This run uses the IHP SG13G2 PDK with a modified .lib file. The gates' delay, capacitance and power values were changed, so the results differ from those of the original IHP SG13G2. The other PDK files (.lef, .gds, wire RC) are unchanged.

## src/rtl/sync_fifo_param.sv

```systemverilog
// Parametrised single-clock FIFO with occupancy count, registered read port and error pulses.
// Latency: 1 cycle write-to-readable and rd_en-to-rd_data; writes while full (without rd_en) and reads while empty are dropped and flagged.
module sync_fifo_param #(
    parameter int DATA_WIDTH    = 8,
    parameter int DEPTH         = 16,
    parameter int AFULL_THRESH  = DEPTH - 2,
    parameter int AEMPTY_THRESH = 2
) (
    input  logic                       clk,
    input  logic                       rst,
    input  logic                       wr_en,
    input  logic [DATA_WIDTH-1:0]      wr_data,
    input  logic                       rd_en,
    output logic [DATA_WIDTH-1:0]      rd_data,
    output logic                       rd_valid,
    output logic                       full,
    output logic                       empty,
    output logic                       almost_full,
    output logic                       almost_empty,
    output logic [$clog2(DEPTH):0]     count,
    output logic                       overflow,
    output logic                       underflow
);
    localparam int PTR_W = $clog2(DEPTH);
    localparam int CNT_W = PTR_W + 1;

    generate
        if (DEPTH < 2 || (DEPTH & (DEPTH - 1)) != 0) begin : g_bad_depth
            $error("sync_fifo_param: DEPTH must be a power of two and at least 2");
        end
        if (AFULL_THRESH < 1 || AFULL_THRESH > DEPTH) begin : g_bad_afull
            $error("sync_fifo_param: AFULL_THRESH must be within 1..DEPTH");
        end
        if (AEMPTY_THRESH < 0 || AEMPTY_THRESH > DEPTH - 1) begin : g_bad_aempty
            $error("sync_fifo_param: AEMPTY_THRESH must be within 0..DEPTH-1");
        end
    endgenerate

    logic [DATA_WIDTH-1:0] mem_q [DEPTH];
    logic [DATA_WIDTH-1:0] mem_d [DEPTH];
    logic [PTR_W-1:0]      wr_ptr_q, wr_ptr_d;
    logic [PTR_W-1:0]      rd_ptr_q, rd_ptr_d;
    logic [CNT_W-1:0]      count_q, count_d;
    logic [DATA_WIDTH-1:0] rd_data_q, rd_data_d;
    logic                  rd_valid_q, rd_valid_d;
    logic                  overflow_q, overflow_d;
    logic                  underflow_q, underflow_d;
    logic                  wr_acc, rd_acc;

    // A full FIFO still accepts a write when a read frees the slot on the same edge.
    always_comb begin
        wr_acc      = wr_en & (~full | rd_en);
        rd_acc      = rd_en & ~empty;
        mem_d       = mem_q;
        wr_ptr_d    = wr_ptr_q;
        rd_ptr_d    = rd_ptr_q;
        count_d     = count_q;
        rd_data_d   = rd_data_q;
        rd_valid_d  = rd_acc;
        overflow_d  = wr_en & ~wr_acc;
        underflow_d = rd_en & ~rd_acc;
        if (wr_acc) begin
            mem_d[wr_ptr_q] = wr_data;
            wr_ptr_d        = wr_ptr_q + PTR_W'(1);
        end
        if (rd_acc) begin
            rd_data_d = mem_q[rd_ptr_q];
            rd_ptr_d  = rd_ptr_q + PTR_W'(1);
        end
        case ({wr_acc, rd_acc})
            2'b10:   count_d = count_q + CNT_W'(1);
            2'b01:   count_d = count_q - CNT_W'(1);
            default: count_d = count_q;
        endcase
    end

    always_ff @(posedge clk) begin
        if (rst) begin
            wr_ptr_q    <= '0;
            rd_ptr_q    <= '0;
            count_q     <= '0;
            rd_data_q   <= '0;
            rd_valid_q  <= 1'b0;
            overflow_q  <= 1'b0;
            underflow_q <= 1'b0;
        end else begin
            wr_ptr_q    <= wr_ptr_d;
            rd_ptr_q    <= rd_ptr_d;
            count_q     <= count_d;
            rd_data_q   <= rd_data_d;
            rd_valid_q  <= rd_valid_d;
            overflow_q  <= overflow_d;
            underflow_q <= underflow_d;
        end
    end

    // Storage is left uncleared on reset; zeroed pointers make old words unreachable.
    always_ff @(posedge clk) begin
        mem_q <= mem_d;
    end

    assign rd_data      = rd_data_q;
    assign rd_valid     = rd_valid_q;
    assign overflow     = overflow_q;
    assign underflow    = underflow_q;
    assign count        = count_q;
    assign full         = (count_q == CNT_W'(DEPTH));
    assign empty        = (count_q == '0);
    assign almost_full  = (count_q >= CNT_W'(AFULL_THRESH));
    assign almost_empty = (count_q <= CNT_W'(AEMPTY_THRESH));

endmodule
```

## config.mk

```make
export PLATFORM = ihp-sg13g2
export DESIGN_NAME = sync_fifo_param
export DESIGN_NICKNAME = d
export VERILOG_FILES = /design/src/rtl/sync_fifo_param.sv
export SDC_FILE = /design/constraint.sdc
export NUM_CORES = 1
export LEC_CHECK = 0
export CAP_MARGIN = 10
export CORE_MARGIN = 22
export CORE_UTILIZATION = 56
export CTS_CLUSTER_DIAMETER = 60
export DETAILED_ROUTE_END_ITERATION = 7
export DONT_BUFFER_PORTS = 1
export GPL_ROUTABILITY_DRIVEN = 0
export LIB_FILES = /design/modified/sg13g2_stdcell_typ_1p20V_25C.lib
export PLACE_DENSITY = 0.84
export SYNTH_ARGS = -nofsm -noshare
export SYNTH_HDL_FRONTEND = slang
export SYNTH_SLANG_ARGS = --single-unit
```

## constraint.sdc

```tcl
create_clock -name clk -period 1.5 [get_ports clk]
set_input_delay 0.15 -clock clk [delete_from_list [all_inputs] [get_ports clk]]
set_output_delay 0.15 -clock clk [all_outputs]
set_load 0.005 [all_outputs]
```

## ihp-sg13g2_excerpts/config.mk

```make
# From ihp-sg13g2/config.mk (excerpt)
# A value set with ?= is a default, which the design's own settings replace.
export DONT_USE_CELLS += \
sg13g2_lgcp_1 \
sg13g2_sighold \
sg13g2_slgcp_1 \
sg13g2_dfrbp_2
export CORE_MARGIN ?= 17.5
export PLACE_DENSITY ?= 0.65
export MIN_ROUTING_LAYER    ?= Metal2
export MAX_ROUTING_LAYER    ?= Metal5
```

## ihp-sg13g2_excerpts/tech.lef

```lef
# From ihp-sg13g2/lef/sg13g2_tech.lef (excerpt)
LAYER Metal2
  TYPE ROUTING ;
  DIRECTION VERTICAL ;
  PITCH 0.48 ;
  WIDTH 0.20 ;
END Metal2
LAYER Metal3
  TYPE ROUTING ;
  DIRECTION HORIZONTAL ;
  PITCH 0.42 ;
  WIDTH 0.20 ;
END Metal3
LAYER Metal4
  TYPE ROUTING ;
  DIRECTION VERTICAL ;
  PITCH 0.48 ;
  WIDTH 0.20 ;
END Metal4
LAYER Metal5
  TYPE ROUTING ;
  DIRECTION HORIZONTAL ;
  PITCH 0.42 ;
  WIDTH 0.20 ;
END Metal5
# From ihp-sg13g2/lef/sg13g2_stdcell.lef (excerpt)
SITE CoreSite
  CLASS CORE ;
  SIZE 0.48 BY 3.78 ;
END CoreSite
```

## ihp-sg13g2_excerpts/setRC.tcl

```tcl
# From ihp-sg13g2/setRC.tcl (excerpt)
# kohm/um and pF/um, for estimates until the routed wires are extracted.
set_layer_rc -layer Metal2 -resistance 2.53519E-03 -capacitance 1.69121E-04
set_layer_rc -layer Metal3 -resistance 1.54329E-03 -capacitance 1.82832E-04
set_layer_rc -layer Metal4 -resistance 6.31424E-04 -capacitance 1.66454E-04
set_layer_rc -layer Metal5 -resistance 6.84051E-04 -capacitance 8.57431E-05
set_wire_rc -signal -resistance 2.07259E-03 -capacitance 1.73072E-04
set_wire_rc -clock -resistance 2.48603E-03 -capacitance 1.44812E-04
```

## ihp-sg13g2_excerpts/modified/cells.lib

```liberty
/* Modified .lib (not the original IHP SG13G2 values) */
/* An excerpt, not the whole library; the values are the modified ones that the flow read. Cells:
   for some kinds of gate, the type with the most instances after synthesis of run 1. Some cells of
   the worst setup path after synthesis of run 1 are included. Delay tables are given for some arcs
   of that path, cut to the rows and columns near its slews and loads. Further tables are examples,
   with their first few index points only. Other cells, attributes and tables are omitted. */
/* /design/modified/sg13g2_stdcell_typ_1p20V_25C.lib (modified) */
library (sg13g2_stdcell_typ_1p20V_25C) {
  delay_model : table_lookup;
  capacitive_load_unit (1,pf);
  leakage_power_unit : "1pW";
  time_unit : "1ns";
  voltage_unit : "1V";
  nom_voltage : 1.2;
  power_lut_template (POWER_7x7ds1) {
    variable_1 : input_transition_time;
    variable_2 : total_output_net_capacitance;
  }
  lu_table_template (TIMING_DELAY_7x7ds1) {
    variable_1 : input_net_transition;
    variable_2 : total_output_net_capacitance;
  }
  power_lut_template (passive_POWER_7x1ds1) {
    variable_1 : input_transition_time;
  }
  cell (sg13g2_a21oi_2) {
    area : 14.5152;
    pin (Y) {
      direction : "output";
      function : "!((A1*A2)+B1)";
      max_capacitance : 0.6;
      timing () {
        related_pin : "A2";
        timing_sense : negative_unate;
        timing_type : combinational;
        cell_rise (TIMING_DELAY_7x7ds1) {
          index_1 ("0.0186, 0.0966, 0.174");
          index_2 ("0.001, 0.0468");
          values ( \
            "0.0673139, 0.245154", \
            "0.103684, 0.28889", \
            "0.124786, 0.325632" \
          );
        }
      }
    }
    pin (A1) {
      direction : "input";
      capacitance : 0.00488295;
    }
    pin (A2) {
      direction : "input";
      capacitance : 0.00510744;
    }
    pin (B1) {
      direction : "input";
      capacitance : 0.00473769;
    }
  }
  cell (sg13g2_a22oi_1) {
    area : 10.8486;
    cell_leakage_power : 212.463;
    pin (Y) {
      direction : "output";
      function : "!((A1*A2)+(B1*B2))";
      max_capacitance : 0.3;
      internal_power () {
        related_pin : "B2";
        rise_power (POWER_7x7ds1) {
          index_1 ("0.0186, 0.0966, 0.174");
          index_2 ("0.001, 0.0234, 0.039");
          values ( \
            "0.00321135, 0.00351459, 0.00349995", \
            "0.00288272, 0.00323397, 0.00330895", \
            "0.00294775, 0.00320989, 0.0031993" \
          );
        }
      }
    }
    pin (A1) {
      direction : "input";
      capacitance : 0.00260703;
    }
    pin (A2) {
      direction : "input";
      capacitance : 0.00260038;
    }
    pin (B1) {
      direction : "input";
      capacitance : 0.00255181;
    }
    pin (B2) {
      direction : "input";
      capacitance : 0.00253293;
    }
  }
  cell (sg13g2_and2_1) {
    area : 9.072;
    cell_leakage_power : 105.96;
    pin (X) {
      direction : "output";
      function : "(A*B)";
      max_capacitance : 0.3;
      timing () {
        related_pin : "A";
        timing_sense : positive_unate;
        timing_type : combinational;
        cell_rise (TIMING_DELAY_7x7ds1) {
          index_1 ("0.0186, 0.0966, 0.174");
          index_2 ("0.001, 0.0234");
          values ( \
            "0.114032, 0.232341", \
            "0.169398, 0.289381", \
            "0.205731, 0.327135" \
          );
        }
      }
    }
    pin (A) {
      direction : "input";
      capacitance : 0.00305107;
    }
    pin (B) {
      direction : "input";
      capacitance : 0.00304334;
    }
  }
  cell (sg13g2_buf_1) {
    area : 7.2576;
    cell_leakage_power : 101.492;
    pin (X) {
      direction : "output";
      function : "A";
      max_capacitance : 0.3;
    }
    pin (A) {
      direction : "input";
      capacitance : 0.00205968;
    }
  }
  cell (sg13g2_buf_16) {
    area : 45.36;
    pin (X) {
      direction : "output";
      function : "A";
      max_capacitance : 4.8;
      timing () {
        related_pin : "A";
        timing_sense : positive_unate;
        timing_type : combinational;
        cell_fall (TIMING_DELAY_7x7ds1) {
          index_1 ("0.0186, 0.0966");
          index_2 ("0.001, 0.3744");
          values ( \
            "0.0946844, 0.19434", \
            "0.150235, 0.251832" \
          );
        }
      }
    }
    pin (A) {
      direction : "input";
      capacitance : 0.0155154;
    }
  }
  cell (sg13g2_dfrbpq_1) {
    area : 48.9888;
    cell_leakage_power : 393.097;
    pin (Q) {
      direction : "output";
      function : "IQ";
      max_capacitance : 0.3;
      timing () {
        related_pin : "CLK";
        timing_sense : non_unate;
        timing_type : rising_edge;
        cell_fall (TIMING_DELAY_7x7ds1) {
          index_1 ("0.0186, 0.0966");
          index_2 ("0.001, 0.0234");
          values ( \
            "0.195942, 0.26558", \
            "0.243705, 0.313503" \
          );
        }
      }
    }
    pin (CLK) {
      direction : "input";
      capacitance : 0.00301895;
      internal_power () {
        rise_power (passive_POWER_7x1ds1) {
          index_1 ("0.0186, 0.0966");
          values ( \
            "0.00773276, 0.00746235" \
          );
        }
      }
    }
    pin (D) {
      direction : "input";
      capacitance : 0.00154739;
    }
    pin (RESET_B) {
      direction : "input";
      capacitance : 0.00554446;
    }
    ff (IQ,IQN) {
      clear : "RESET_B'";
      clocked_on : "CLK";
      next_state : "D";
    }
  }
  cell (sg13g2_inv_1) {
    area : 5.4432;
    cell_leakage_power : 95.7649;
    pin (Y) {
      direction : "output";
      function : "!(A)";
      max_capacitance : 0.3;
      timing () {
        related_pin : "A";
        timing_sense : negative_unate;
        timing_type : combinational;
        cell_rise (TIMING_DELAY_7x7ds1) {
          index_1 ("0.0186, 0.0966, 0.174");
          index_2 ("0.001, 0.0234, 0.039");
          values ( \
            "0.0324922, 0.134137, 0.202456", \
            "0.0629368, 0.201259, 0.2723", \
            "0.0781457, 0.254427, 0.333754" \
          );
        }
      }
    }
    pin (A) {
      direction : "input";
      capacitance : 0.00249468;
    }
  }
  cell (sg13g2_mux2_1) {
    area : 18.144;
    cell_leakage_power : 219.242;
    pin (X) {
      direction : "output";
      function : "(!S*A0)+(S*A1)";
      max_capacitance : 0.3;
      timing () {
        related_pin : "A0";
        timing_sense : positive_unate;
        timing_type : combinational;
        cell_rise (TIMING_DELAY_7x7ds1) {
          index_1 ("0.0186, 0.0966");
          index_2 ("0.001, 0.0234");
          values ( \
            "0.0878716, 0.166418", \
            "0.127371, 0.206288" \
          );
        }
      }
      internal_power () {
        related_pin : "S";
        rise_power (POWER_7x7ds1) {
          index_1 ("0.0186, 0.0966");
          index_2 ("0.001, 0.0234, 0.039");
          values ( \
            "0.00571837, 0.00595814, 0.00597547", \
            "0.00566082, 0.00588844, 0.00592523" \
          );
        }
      }
    }
    pin (A0) {
      direction : "input";
      capacitance : 0.00255811;
    }
    pin (A1) {
      direction : "input";
      capacitance : 0.00265384;
    }
    pin (S) {
      direction : "input";
      capacitance : 0.00464629;
    }
  }
  cell (sg13g2_nand2_1) {
    area : 7.2576;
    cell_leakage_power : 121.056;
    pin (Y) {
      direction : "output";
      function : "!(A*B)";
      max_capacitance : 0.3;
    }
    pin (A) {
      direction : "input";
      capacitance : 0.00253962;
    }
    pin (B) {
      direction : "input";
      capacitance : 0.00262075;
    }
  }
  cell (sg13g2_nand2_2) {
    area : 10.8864;
    pin (Y) {
      direction : "output";
      function : "!(A*B)";
      max_capacitance : 0.6;
      timing () {
        related_pin : "B";
        timing_sense : negative_unate;
        timing_type : combinational;
        cell_fall (TIMING_DELAY_7x7ds1) {
          index_1 ("0.0186, 0.0966, 0.174");
          index_2 ("0.001, 0.0468");
          values ( \
            "0.0503097, 0.199777", \
            "0.0860332, 0.255229", \
            "0.106089, 0.302555" \
          );
        }
      }
    }
    pin (A) {
      direction : "input";
      capacitance : 0.00492063;
    }
    pin (B) {
      direction : "input";
      capacitance : 0.00502755;
    }
  }
  cell (sg13g2_nor2_1) {
    area : 7.2576;
    cell_leakage_power : 97.8497;
    pin (Y) {
      direction : "output";
      function : "!(A+B)";
      max_capacitance : 0.3;
      timing () {
        related_pin : "A";
        timing_sense : negative_unate;
        timing_type : combinational;
        cell_rise (TIMING_DELAY_7x7ds1) {
          index_1 ("0.0186, 0.0966");
          index_2 ("0.001, 0.0234");
          values ( \
            "0.0436258, 0.179834", \
            "0.068235, 0.212202" \
          );
        }
      }
    }
    pin (A) {
      direction : "input";
      capacitance : 0.00243254;
    }
    pin (B) {
      direction : "input";
      capacitance : 0.00233525;
    }
  }
  cell (sg13g2_o21ai_1) {
    area : 9.072;
    cell_leakage_power : 112.71;
    pin (Y) {
      direction : "output";
      function : "!((A1+A2)*B1)";
      max_capacitance : 0.3;
      timing () {
        related_pin : "A2";
        timing_sense : negative_unate;
        timing_type : combinational;
        cell_rise (TIMING_DELAY_7x7ds1) {
          index_1 ("0.0186, 0.0966");
          index_2 ("0.001, 0.0234, 0.039");
          values ( \
            "0.0783683, 0.289928, 0.433806", \
            "0.117783, 0.337669, 0.482019" \
          );
        }
      }
    }
    pin (A1) {
      direction : "input";
      capacitance : 0.00370871;
    }
    pin (A2) {
      direction : "input";
      capacitance : 0.00367466;
    }
    pin (B1) {
      direction : "input";
      capacitance : 0.00353059;
    }
  }
  cell (sg13g2_or3_1) {
    area : 12.7008;
    cell_leakage_power : 90.223;
    pin (X) {
      direction : "output";
      function : "(A+B+C)";
      max_capacitance : 0.3;
    }
    pin (A) {
      direction : "input";
      capacitance : 0.00267206;
    }
    pin (B) {
      direction : "input";
      capacitance : 0.00260346;
    }
    pin (C) {
      direction : "input";
      capacitance : 0.00247517;
    }
  }
  cell (sg13g2_or4_1) {
    area : 14.5152;
    pin (X) {
      direction : "output";
      function : "(A+B+C+D)";
      max_capacitance : 0.3;
      timing () {
        related_pin : "A";
        timing_sense : positive_unate;
        timing_type : combinational;
        cell_fall (TIMING_DELAY_7x7ds1) {
          index_1 ("0.0186, 0.0966");
          index_2 ("0.001, 0.0234, 0.039");
          values ( \
            "0.177009, 0.259627, 0.298637", \
            "0.201884, 0.284483, 0.324176" \
          );
        }
      }
    }
    pin (A) {
      direction : "input";
      capacitance : 0.00266549;
    }
    pin (B) {
      direction : "input";
      capacitance : 0.00257206;
    }
    pin (C) {
      direction : "input";
      capacitance : 0.00253832;
    }
    pin (D) {
      direction : "input";
      capacitance : 0.00245376;
    }
  }
  cell (sg13g2_tiehi) {
    area : 7.2576;
    cell_leakage_power : 47.6142;
    pin (L_HI) {
      direction : "output";
      function : "1";
    }
  }
  cell (sg13g2_xnor2_1) {
    area : 14.5152;
    cell_leakage_power : 157.761;
    pin (Y) {
      direction : "output";
      function : "!(A^B)";
      max_capacitance : 0.3;
      timing () {
        related_pin : "A";
        timing_sense : non_unate;
        timing_type : combinational;
        cell_rise (TIMING_DELAY_7x7ds1) {
          index_1 ("0.0186, 0.0966, 0.174");
          index_2 ("0.001, 0.0234, 0.039");
          values ( \
            "0.0533082, 0.182687, 0.27082", \
            "0.080299, 0.214211, 0.302701", \
            "0.0970663, 0.24144, 0.330694" \
          );
        }
      }
    }
    pin (A) {
      direction : "input";
      capacitance : 0.00590288;
    }
    pin (B) {
      direction : "input";
      capacitance : 0.00534273;
    }
  }
}
```

Results with the modified .lib:
Use of the excerpt's cells after synthesis of run 1.
Instances and area: dfrbpq_1 (count 152, area 7446.3 µm²); mux2_1 (count 132, area 2395.0 µm²); buf_1 (count 21, area 152.4 µm²); nor2_1 (count 19, area 137.9 µm²); a22oi_1 (count 16, area 173.6 µm²); o21ai_1 (count 12, area 108.9 µm²); nand2_1 (count 12, area 87.1 µm²); a21oi_2 (count 11, area 159.7 µm²); nand2_2 (count 8, area 87.1 µm²); inv_1 (count 7, area 38.1 µm²); or3_1 (count 3, area 38.1 µm²); or4_1 (count 2, area 29.0 µm²); xnor2_1 (count 2, area 29.0 µm²); and2_1 (count 2, area 18.1 µm²); buf_16 (count 1, area 45.4 µm²); tiehi (count 1, area 7.3 µm²); types not in the excerpt (20) (count 131, area 2551.0 µm²); total (count 532, area 13504.0 µm²).

Slew, load and delay along the worst setup path after synthesis of run 1. Ideal clock, no wire load.

Kind: reg-to-reg. Launch clock arrival: 0.0000 ns.

Arcs: dfrbpq_1 (timing arc CLK -> Q, edge in and out rise -> fall, input transition 0.0000 ns, fanout 2, load 0.0203 pF, cell delay 0.2444 ns); buf_16 (timing arc A -> X, edge in and out fall -> fall, input transition 0.0885 ns, fanout 8, load 0.0250 pF, cell delay 0.1510 ns); or4_1 (timing arc A -> X, edge in and out fall -> fall, input transition 0.0346 ns, fanout 1, load 0.0077 pF, cell delay 0.2067 ns); buf_8 (timing arc A -> X, edge in and out fall -> fall, input transition 0.0541 ns, fanout 8, load 0.0222 pF, cell delay 0.1313 ns); o21ai_1 (timing arc A2 -> Y, edge in and out fall -> rise, input transition 0.0377 ns, fanout 2, load 0.0158 pF, cell delay 0.2296 ns); buf_8 (timing arc A -> X, edge in and out rise -> rise, input transition 0.2553 ns, fanout 10, load 0.0482 pF, cell delay 0.2351 ns); nand2_2 (timing arc B -> Y, edge in and out rise -> fall, input transition 0.0704 ns, fanout 1, load 0.0050 pF, cell delay 0.0884 ns); a21oi_2 (timing arc A2 -> Y, edge in and out fall -> rise, input transition 0.0545 ns, fanout 1, load 0.0015 pF, cell delay 0.0862 ns).

Arrival time: 1.3726 ns. Data required time: 1.3279 ns. Setup slack: -0.0447 ns.

Results with the modified .lib:
==> results of run 1 <==
[path summary, 6_finish.rpt]
path | start | to | cells past startpoint
min reg2reg | mem_q[58] | mem_q[58] | 1
max reg2reg | count[0] | mem_q[31] | 6
max | count[0] | mem_q[31] | 6
min | wr_en | mem_q[23] | 3
[what timing repair did]
item,4_1_cts,5_1_grt
hold buffers,13,0
setup buffers,15,4
pin swaps,19,16
endpoints found under the hold margin,152,0
setup endpoints to repair,107,153
resized for setup,49,21
[power by group]
| group | total, mW | internal (mW) | switching, mW |
|---|---|---|---|
| sequential | 4.40 | 4.23 | 0.175 |
| combinational | 1.30 | 0.706 | 0.594 |
| clock | 4.74 | 3.30 | 1.44 |
[sequential cells by signal, indices dropped and copies added, names as in the netlist]
register / flops
underflow: 1
count: 5
rd_data: 8
mem_q: 128
rd_ptr_q: 4
rd_valid: 1
wr_ptr_q: 4
overflow: 1
[cells in the final DEF, fill, tap and decap left out, types with 4 or more instances in the layout]
cell and count:
sg13g2_mux4_1 32, sg13g2_buf_1 42, sg13g2_buf_2 11, sg13g2_nor2_2 8
sg13g2_a21oi_1 5, sg13g2_nand2_1 7, sg13g2_dfrbpq_1 146, sg13g2_nor2_1 13
sg13g2_dlygate4sd3_1 12, sg13g2_nor2b_1 4, sg13g2_buf_4 11, sg13g2_nand2_2 13
sg13g2_a21o_1 11, sg13g2_inv_1 5, sg13g2_a21oi_2 17, sg13g2_buf_16 23
sg13g2_a22oi_1 16, sg13g2_mux2_1 132, sg13g2_nand2b_1 5, sg13g2_buf_8 61
sg13g2_tiehi 152, sg13g2_dfrbpq_2 6, sg13g2_nand3b_1 5, sg13g2_o21ai_1 12
[cell type report]
| cell class | instances | area, µm² |
|---|---|---|
| Sequential cell | 152 | 7460 |
| Fill cell | 861 | 6370 |
| Timing Repair Buffer | 104 | 1640 |
| Tie cell | 152 | 1100 |
| Clock buffer | 57 | 1620 |
| Inverter | 7 | 49.0 |
| Multi-Input combinational cell | 309 | 5210 |
[metal layers]
metal	share of wire	GRT usage
Metal3	0.44	0.139
Metal2	0.52	0.211
Metal4	0.031	0.00237
Metal5	0.000078	0
[critical path, stage by stage (launching register included)]
cell and delay, ns:
sg13g2_dfrbpq_2 0.25, sg13g2_buf_8 0.12, sg13g2_nor4_2 0.28, sg13g2_a21oi_2 0.22, sg13g2_and4_1 0.26, sg13g2_buf_8 0.18
sg13g2_mux2_1 0.18
[kinds of logic (layout without fill, tap and decap cells)]
family                    Yosys count  in the layout  synth area share
and+or+nand+nor                    80             80            0.0560
DFF                               152            152             0.551
AOI/OAI and AO/OA                  62             62            0.0515
buffers and inverters              70            168            0.0696
other                               1            152          0.000537
muxes                             164            164             0.268
xor gates and xnor gates            3              3           0.00322
==> out/summary.log, run 1 <==
[cells_and_area] final standard cell area without fillers 17100 µm²
[timing] Slew headroom 0.840
[place] Area after DPL 14500 µm²
[timing] final setup TNS -11.72 ns
[route] residual DRC count 0
[route] drt first-iter violations 227
[critical_path] Critical Path RT 1.92 ns
[pwr] peak ir drop on the vdd network 5400 µV
[place] pre-CTS setup slack -0.227 ns
[die] die boundary width 199 µm
[yosys] Post-Synthesis Mean Instance Area 25.4 µm²
[place] number of cells in the design after placement 669
[run_status] violations in the final reports fanout limit, setup timing
[critical_path] minimum setup slack among reg-to-reg paths -0.15 ns
[yosys] largest cells by area after synthesis sg13g2_dfrbpq_1 55%, sg13g2_mux2_1 18%, sg13g2_mux4_1 9.0%
[yosys] post-synthesis cell type with the largest combined area sg13g2_dfrbpq_1
[route] final WL 25.8 mm
[die] number of placement rows 40
[cells_and_area] NumNets Final 787
[timing] number of max-fanout violations in the final report 1
[critical_path] Setup Crit Path Kind reg -> reg
[timing] Worst-Margin Slew 0.401 ns
[grt] wire length of the first global-routing pass 38.0 mm
[critical_path] Setup crit end kind flip-flop
[flow_run] max-cap viol count 0
[timing] Max Slew Vio Count 0
[grt] overflow left after global routing 0
[yosys] share of the synthesized area in the top cell type 0.551
[timing] setup repair after global routing missed its margin true
[route] drt first pass iters 4
[yosys] number of storage elements in the synthesis netlist 152
[die] die footprint 39700 µm²
[clocking] Max Root-Sink Buffers 3
[yosys] register area share after synthesis 0.551
[run_status] status finished, violations left
[grt] Global Route Usage Sum 0.0861
[yosys] number of instances in the synthesized netlist 532
[yosys] Yosys warnings 1
[cells_and_area] utilization after layout 0.728
[timing] Final Hold Viols 0
[cells_and_area] post-synthesis to final-layout area growth 26.4%
[die] I/O pin count 32
[route] via count normalized by instance count 6.20
[clocking] TritonCTS buffer count 49
[route] wl on Metal2 13.5 mm
[worst_hold_path] path category of the worst min-delay check in -> reg
[yosys] most frequent cell after synthesis sg13g2_dfrbpq_1
[timing] hold slack 0.0390 ns
[route] WL Metal4 797 µm
[critical_path] startpoint types flip-flop
[clocking] clock slew at reported path FFs 0.04 ns
[yosys] post-synth design cell area 13500 µm²
[cells_and_area] ratio of cells with drive above 1 in the final layout 0.202
[timing] highest clock rate 606 MHz
[die] core footprint 23400 µm²
[die] die span in y 199 µm
[clocking] total clock sinks 152
[route] number of nets still failing antenna checks after routing 0
[die] tapcell count 0
[timing] final worst slack -0.151 ns
[timing] clock skew 0.00858 ns
[route] mean routed wirelength per cell 33.0 µm
[pwr] total leakage power 480 nW
[pwr] post-route total power 10.4 mW
[place] half-perimeter wire length of the detailed placement result 16.6 mm
[timing] final clock period utilization by the worst path 1.10
[clocking] CTS HTree Levels 5
[route] total vias in the final route 4840
[grt] vias in the first global route 5080
[clocking] TritonCTS clock tree built
[timing] Setup-failing EPs final 146
[route] Metal3 layer wire length in the routed design 11.5 mm
[pwr] total power divided by cell area 611 nW/µm²
[die] Starting Density 0.576
[timing] crit path time final 1.65 ns
[grt] number of antenna violations at the first check in global routing 0
[yosys] post-synth cell types 36
[cells_and_area] non-filler cells in the finished layout 781
[yosys] top flip-flop cell by instance count after synthesis sg13g2_dfrbpq_1
[place] Port Buf Inserts 0
[critical_path] critical path arrival 2.07 ns
[grt] largest net degree at the start of global routing 31
[critical_path] crit path max fanout 8
[clocking] clock root buffer sg13g2_buf_8
[yosys] ranking of synthesized cells by instance count 152 x sg13g2_dfrbpq_1, 132 x sg13g2_mux2_1, 32 x sg13g2_mux4_1, 21 x sg13g2_buf_1, 19 x sg13g2_nor2_1
[clocking] Clk Latency, worst-skew pair 0.58 ns
[cells_and_area] ANT cells 0
Power figures use the tool's default switching activity.
==> run 2, diff against run 1 <==
Settings changed: HOLD_SLACK_MARGIN set to 0.06.
Results with the modified .lib:
==> run 2 against run 1 <==
Against the previous run: clock-buffer cell count unchanged; clock skew is 0.0013 ns lower; the flow still finishes with violations (fanout limit, setup timing); via count grew 0.50%; core utilization up 0.14 points; total power rose by 0.30%; sequential share of layout area fell by 0.083 points.
==> out/summary.log, run 2 (same netlist as run 1, synthesis figures left out) <==
[clocking] CTS HTree Levels 5 [unchanged]
[flow_run] max-cap viol count 0 [unchanged]
[route] residual DRC count 0 [unchanged]
[grt] number of antenna violations at the first check in global routing 0 [unchanged]
[critical_path] most used cell along the critical path sg13g2_buf_8
[grt] Global Route Usage Sum 0.0858 [-0.000272]
[cells_and_area] post-synthesis to final-layout area growth 26.7%
[die] die span in y 199 µm [unchanged]
[route] total vias in the final route 4864 [+0.50%]
[pwr] total leakage power 480 nW [about the same]
[clocking] TritonCTS clock tree built
[grt] vias in the first global route 5062 [-0.35%]
[timing] Max Slew Vio Count 0 [unchanged]
[clocking] clock root buffer sg13g2_buf_8
[critical_path] CP max stage delay 0.28 ns [about the same]
[route] final WL 26.0 mm [+0.90%]
[cells_and_area] register ranked first by flip-flop count mem_q
[critical_path] Setup Crit Path Kind reg -> reg
[cells_and_area] commonest non-fill, non-tap cell in the layout sg13g2_tiehi
[route] drt first pass iters 4 [unchanged]
[cells_and_area] max reg flops 128 [unchanged]
[route] number of nets still failing antenna checks after routing 0 [unchanged]
[run_status] status finished, violations left
[timing] number of max-fanout violations in the final report 1 [unchanged]
[critical_path] Setup crit end kind flip-flop
[place] pre-CTS setup slack -0.227 ns [unchanged]
[route] Metal3 layer wire length in the routed design 11.6 mm [+1.0%]
[timing] clock skew 0.00725 ns [-0.00134 ns]
[clocking] clock slew at reported path FFs 0.04 ns [about the same]
[route] via count normalized by instance count 6.22 [+0.37%]
[die] die boundary width 199 µm [unchanged]
[die] number of placement rows 40 [unchanged]
[critical_path] number of buffer and inverter stages on the critical path 2 [unchanged]
[route] mean routed wirelength per cell 33.3 µm [+0.77%]
[critical_path] slowest CP cell sg13g2_nor4_2
[cells_and_area] ratio of cells with drive above 1 in the final layout 0.210 [+0.00741]
[cells_and_area] non-filler cells in the finished layout 782 [+0.13%]
[critical_path] list of cells traversed by the critical path buf_8 > nor4_2 > a21oi_2 > and4_1 > buf_8 > mux2_1
[cells_and_area] leading cell types in the layout, fill and taps excluded 152 x sg13g2_tiehi, 146 x sg13g2_dfrbpq_1, 132 x sg13g2_mux2_1
[pwr] post-route total power 10.5 mW [+0.30%]
[pwr] peak ir drop on the vdd network 5400 µV [about the same]
[critical_path] Critical Path RT 1.92 ns [about the same]
[place] Port Buf Inserts 0 [unchanged]
[critical_path] Top delay family on crit path simple AND/OR/NAND/NOR gates
[clocking] total clock sinks 152 [unchanged]
[place] Area after DPL 14500 µm² [unchanged]
[clocking] Max Root-Sink Buffers 3 [unchanged]
[grt] wire length of the first global-routing pass 37.9 mm [-0.32%]
[die] die footprint 39700 µm² [unchanged]
[route] wl on Metal2 13.6 mm [+0.24%]
[timing] final worst slack -0.183 ns [-0.0323 ns]
[clocking] TritonCTS buffer count 49 [unchanged]
[clocking] Clk Latency, worst-skew pair 0.58 ns [about the same]
[cells_and_area] area of the multi-input gates 5230 µm² [+0.31%]
[timing] Final Hold Viols 0 [unchanged]
[cells_and_area] NumNets Final 788 [+0.13%]
[cells_and_area] Reg area 7460 µm² [unchanged]
[timing] highest clock rate 594 MHz [-1.9%]
[timing] Worst-Margin Slew 0.408 ns [+0.00746 ns]
[route] drt first-iter violations 285 [+26%]
[worst_hold_path] path category of the worst min-delay check in -> reg
[timing] final clock period utilization by the worst path 1.12 [+0.0215]
[grt] largest net degree at the start of global routing 31 [unchanged]
[die] I/O pin count 32 [unchanged]
[die] Starting Density 0.576 [unchanged]
[place] number of cells in the design after placement 669 [unchanged]
[pwr] total power divided by cell area 612 nW/µm² [+0.11%]
[grt] overflow left after global routing 0 [unchanged]
[route] WL Metal4 870 µm [+9.2%]
[critical_path] crit path max fanout 8 [unchanged]
[critical_path] startpoint types flip-flop
[cells_and_area] fill count 851 [-1.2%]
[timing] Setup-failing EPs final 137 [-6.2%]
[timing] setup repair after global routing missed its margin true
[cells_and_area] ANT cells 0 [unchanged]
[die] core footprint 23400 µm² [unchanged]
[timing] Slew headroom 0.837 [-0.00297]
[run_status] violations in the final reports fanout limit, setup timing
[cells_and_area] final standard cell area without fillers 17100 µm² [+0.19%]
[timing] crit path time final 1.68 ns [+0.0323 ns]
[timing] final setup TNS -13.95 ns [-2.22 ns]
[die] tapcell count 0 [unchanged]
[place] half-perimeter wire length of the detailed placement result 16.6 mm [unchanged]
[critical_path] critical path arrival 2.10 ns [+0.03 ns]
## run 2: metrics by stage
| stage | util | hold WS [ns] |
|---|---|---|
| 3_5_place_dp | 0.619 | 0.255 |
| 2_1_floorplan | - | 0.309 |
| 5_1_grt | 0.730 | 0.0825 |
| 6_report | 0.730 | 0.0858 |
| 3_3_place_gp | 0.619 | 0.252 |
| 4_1_cts | 0.714 | 0.0767 |
## run 2: layer usage
layer   vias up  track usage  share of wire
Metal5        -            0        0.00046
Metal2     2318        0.210           0.52
Metal1     2425            -              -
Metal4        4      0.00260          0.033
Metal3      117        0.139           0.45
## run 2: final cells by class
cell class	instances	share of cell area
clock buffer	57	0.0947
inverter	7	0.00286
multi-input combinational	309	0.305
sequential	152	0.436
tie	152	0.0645
timing repair buffer	105	0.0966
## run 2: worst paths after layout
| path | startpoint | to | slack [ns] | depth (start not counted) |
|---|---|---|---|---|
| max | count[0] | mem_q[31] | -0.18 | 6 |
| max reg2reg | count[0] | mem_q[31] | -0.18 | 6 |
| min reg2reg | mem_q[58] | mem_q[58] | 0.40 | 1 |
| min | rst | rd_data[0] | 0.09 | 2 |
## run 2: what timing repair did
| action | 4_1_cts | 5_1_grt |
|---|---|---|
| endpoints found under the setup margin | 107 | 153 |
| resized for setup | 49 | 28 |
| setup buffers | 15 | 6 |
| hold endpoints to repair | 152 | 1 |
| pin swaps | 19 | 21 |
| hold buffers | 11 | 1 |
## run 2: worst reg2reg max path, delay by kind of cell (launching register included)
family | cells | stage delay, ns
multiplexers | 1 | 0.18
buffers and inverters | 2 | 0.30
AND/OR/NAND/NOR | 2 | 0.56
flip-flops | 1 | 0.24
AO/OA/AOI/OAI | 1 | 0.24
## run 2: where the power goes
| group | internal, mW | switching (mW) |
|---|---|---|
| logic | 0.728 | 0.607 |
| clock network | 3.30 | 1.43 |
| registers | 4.23 | 0.175 |
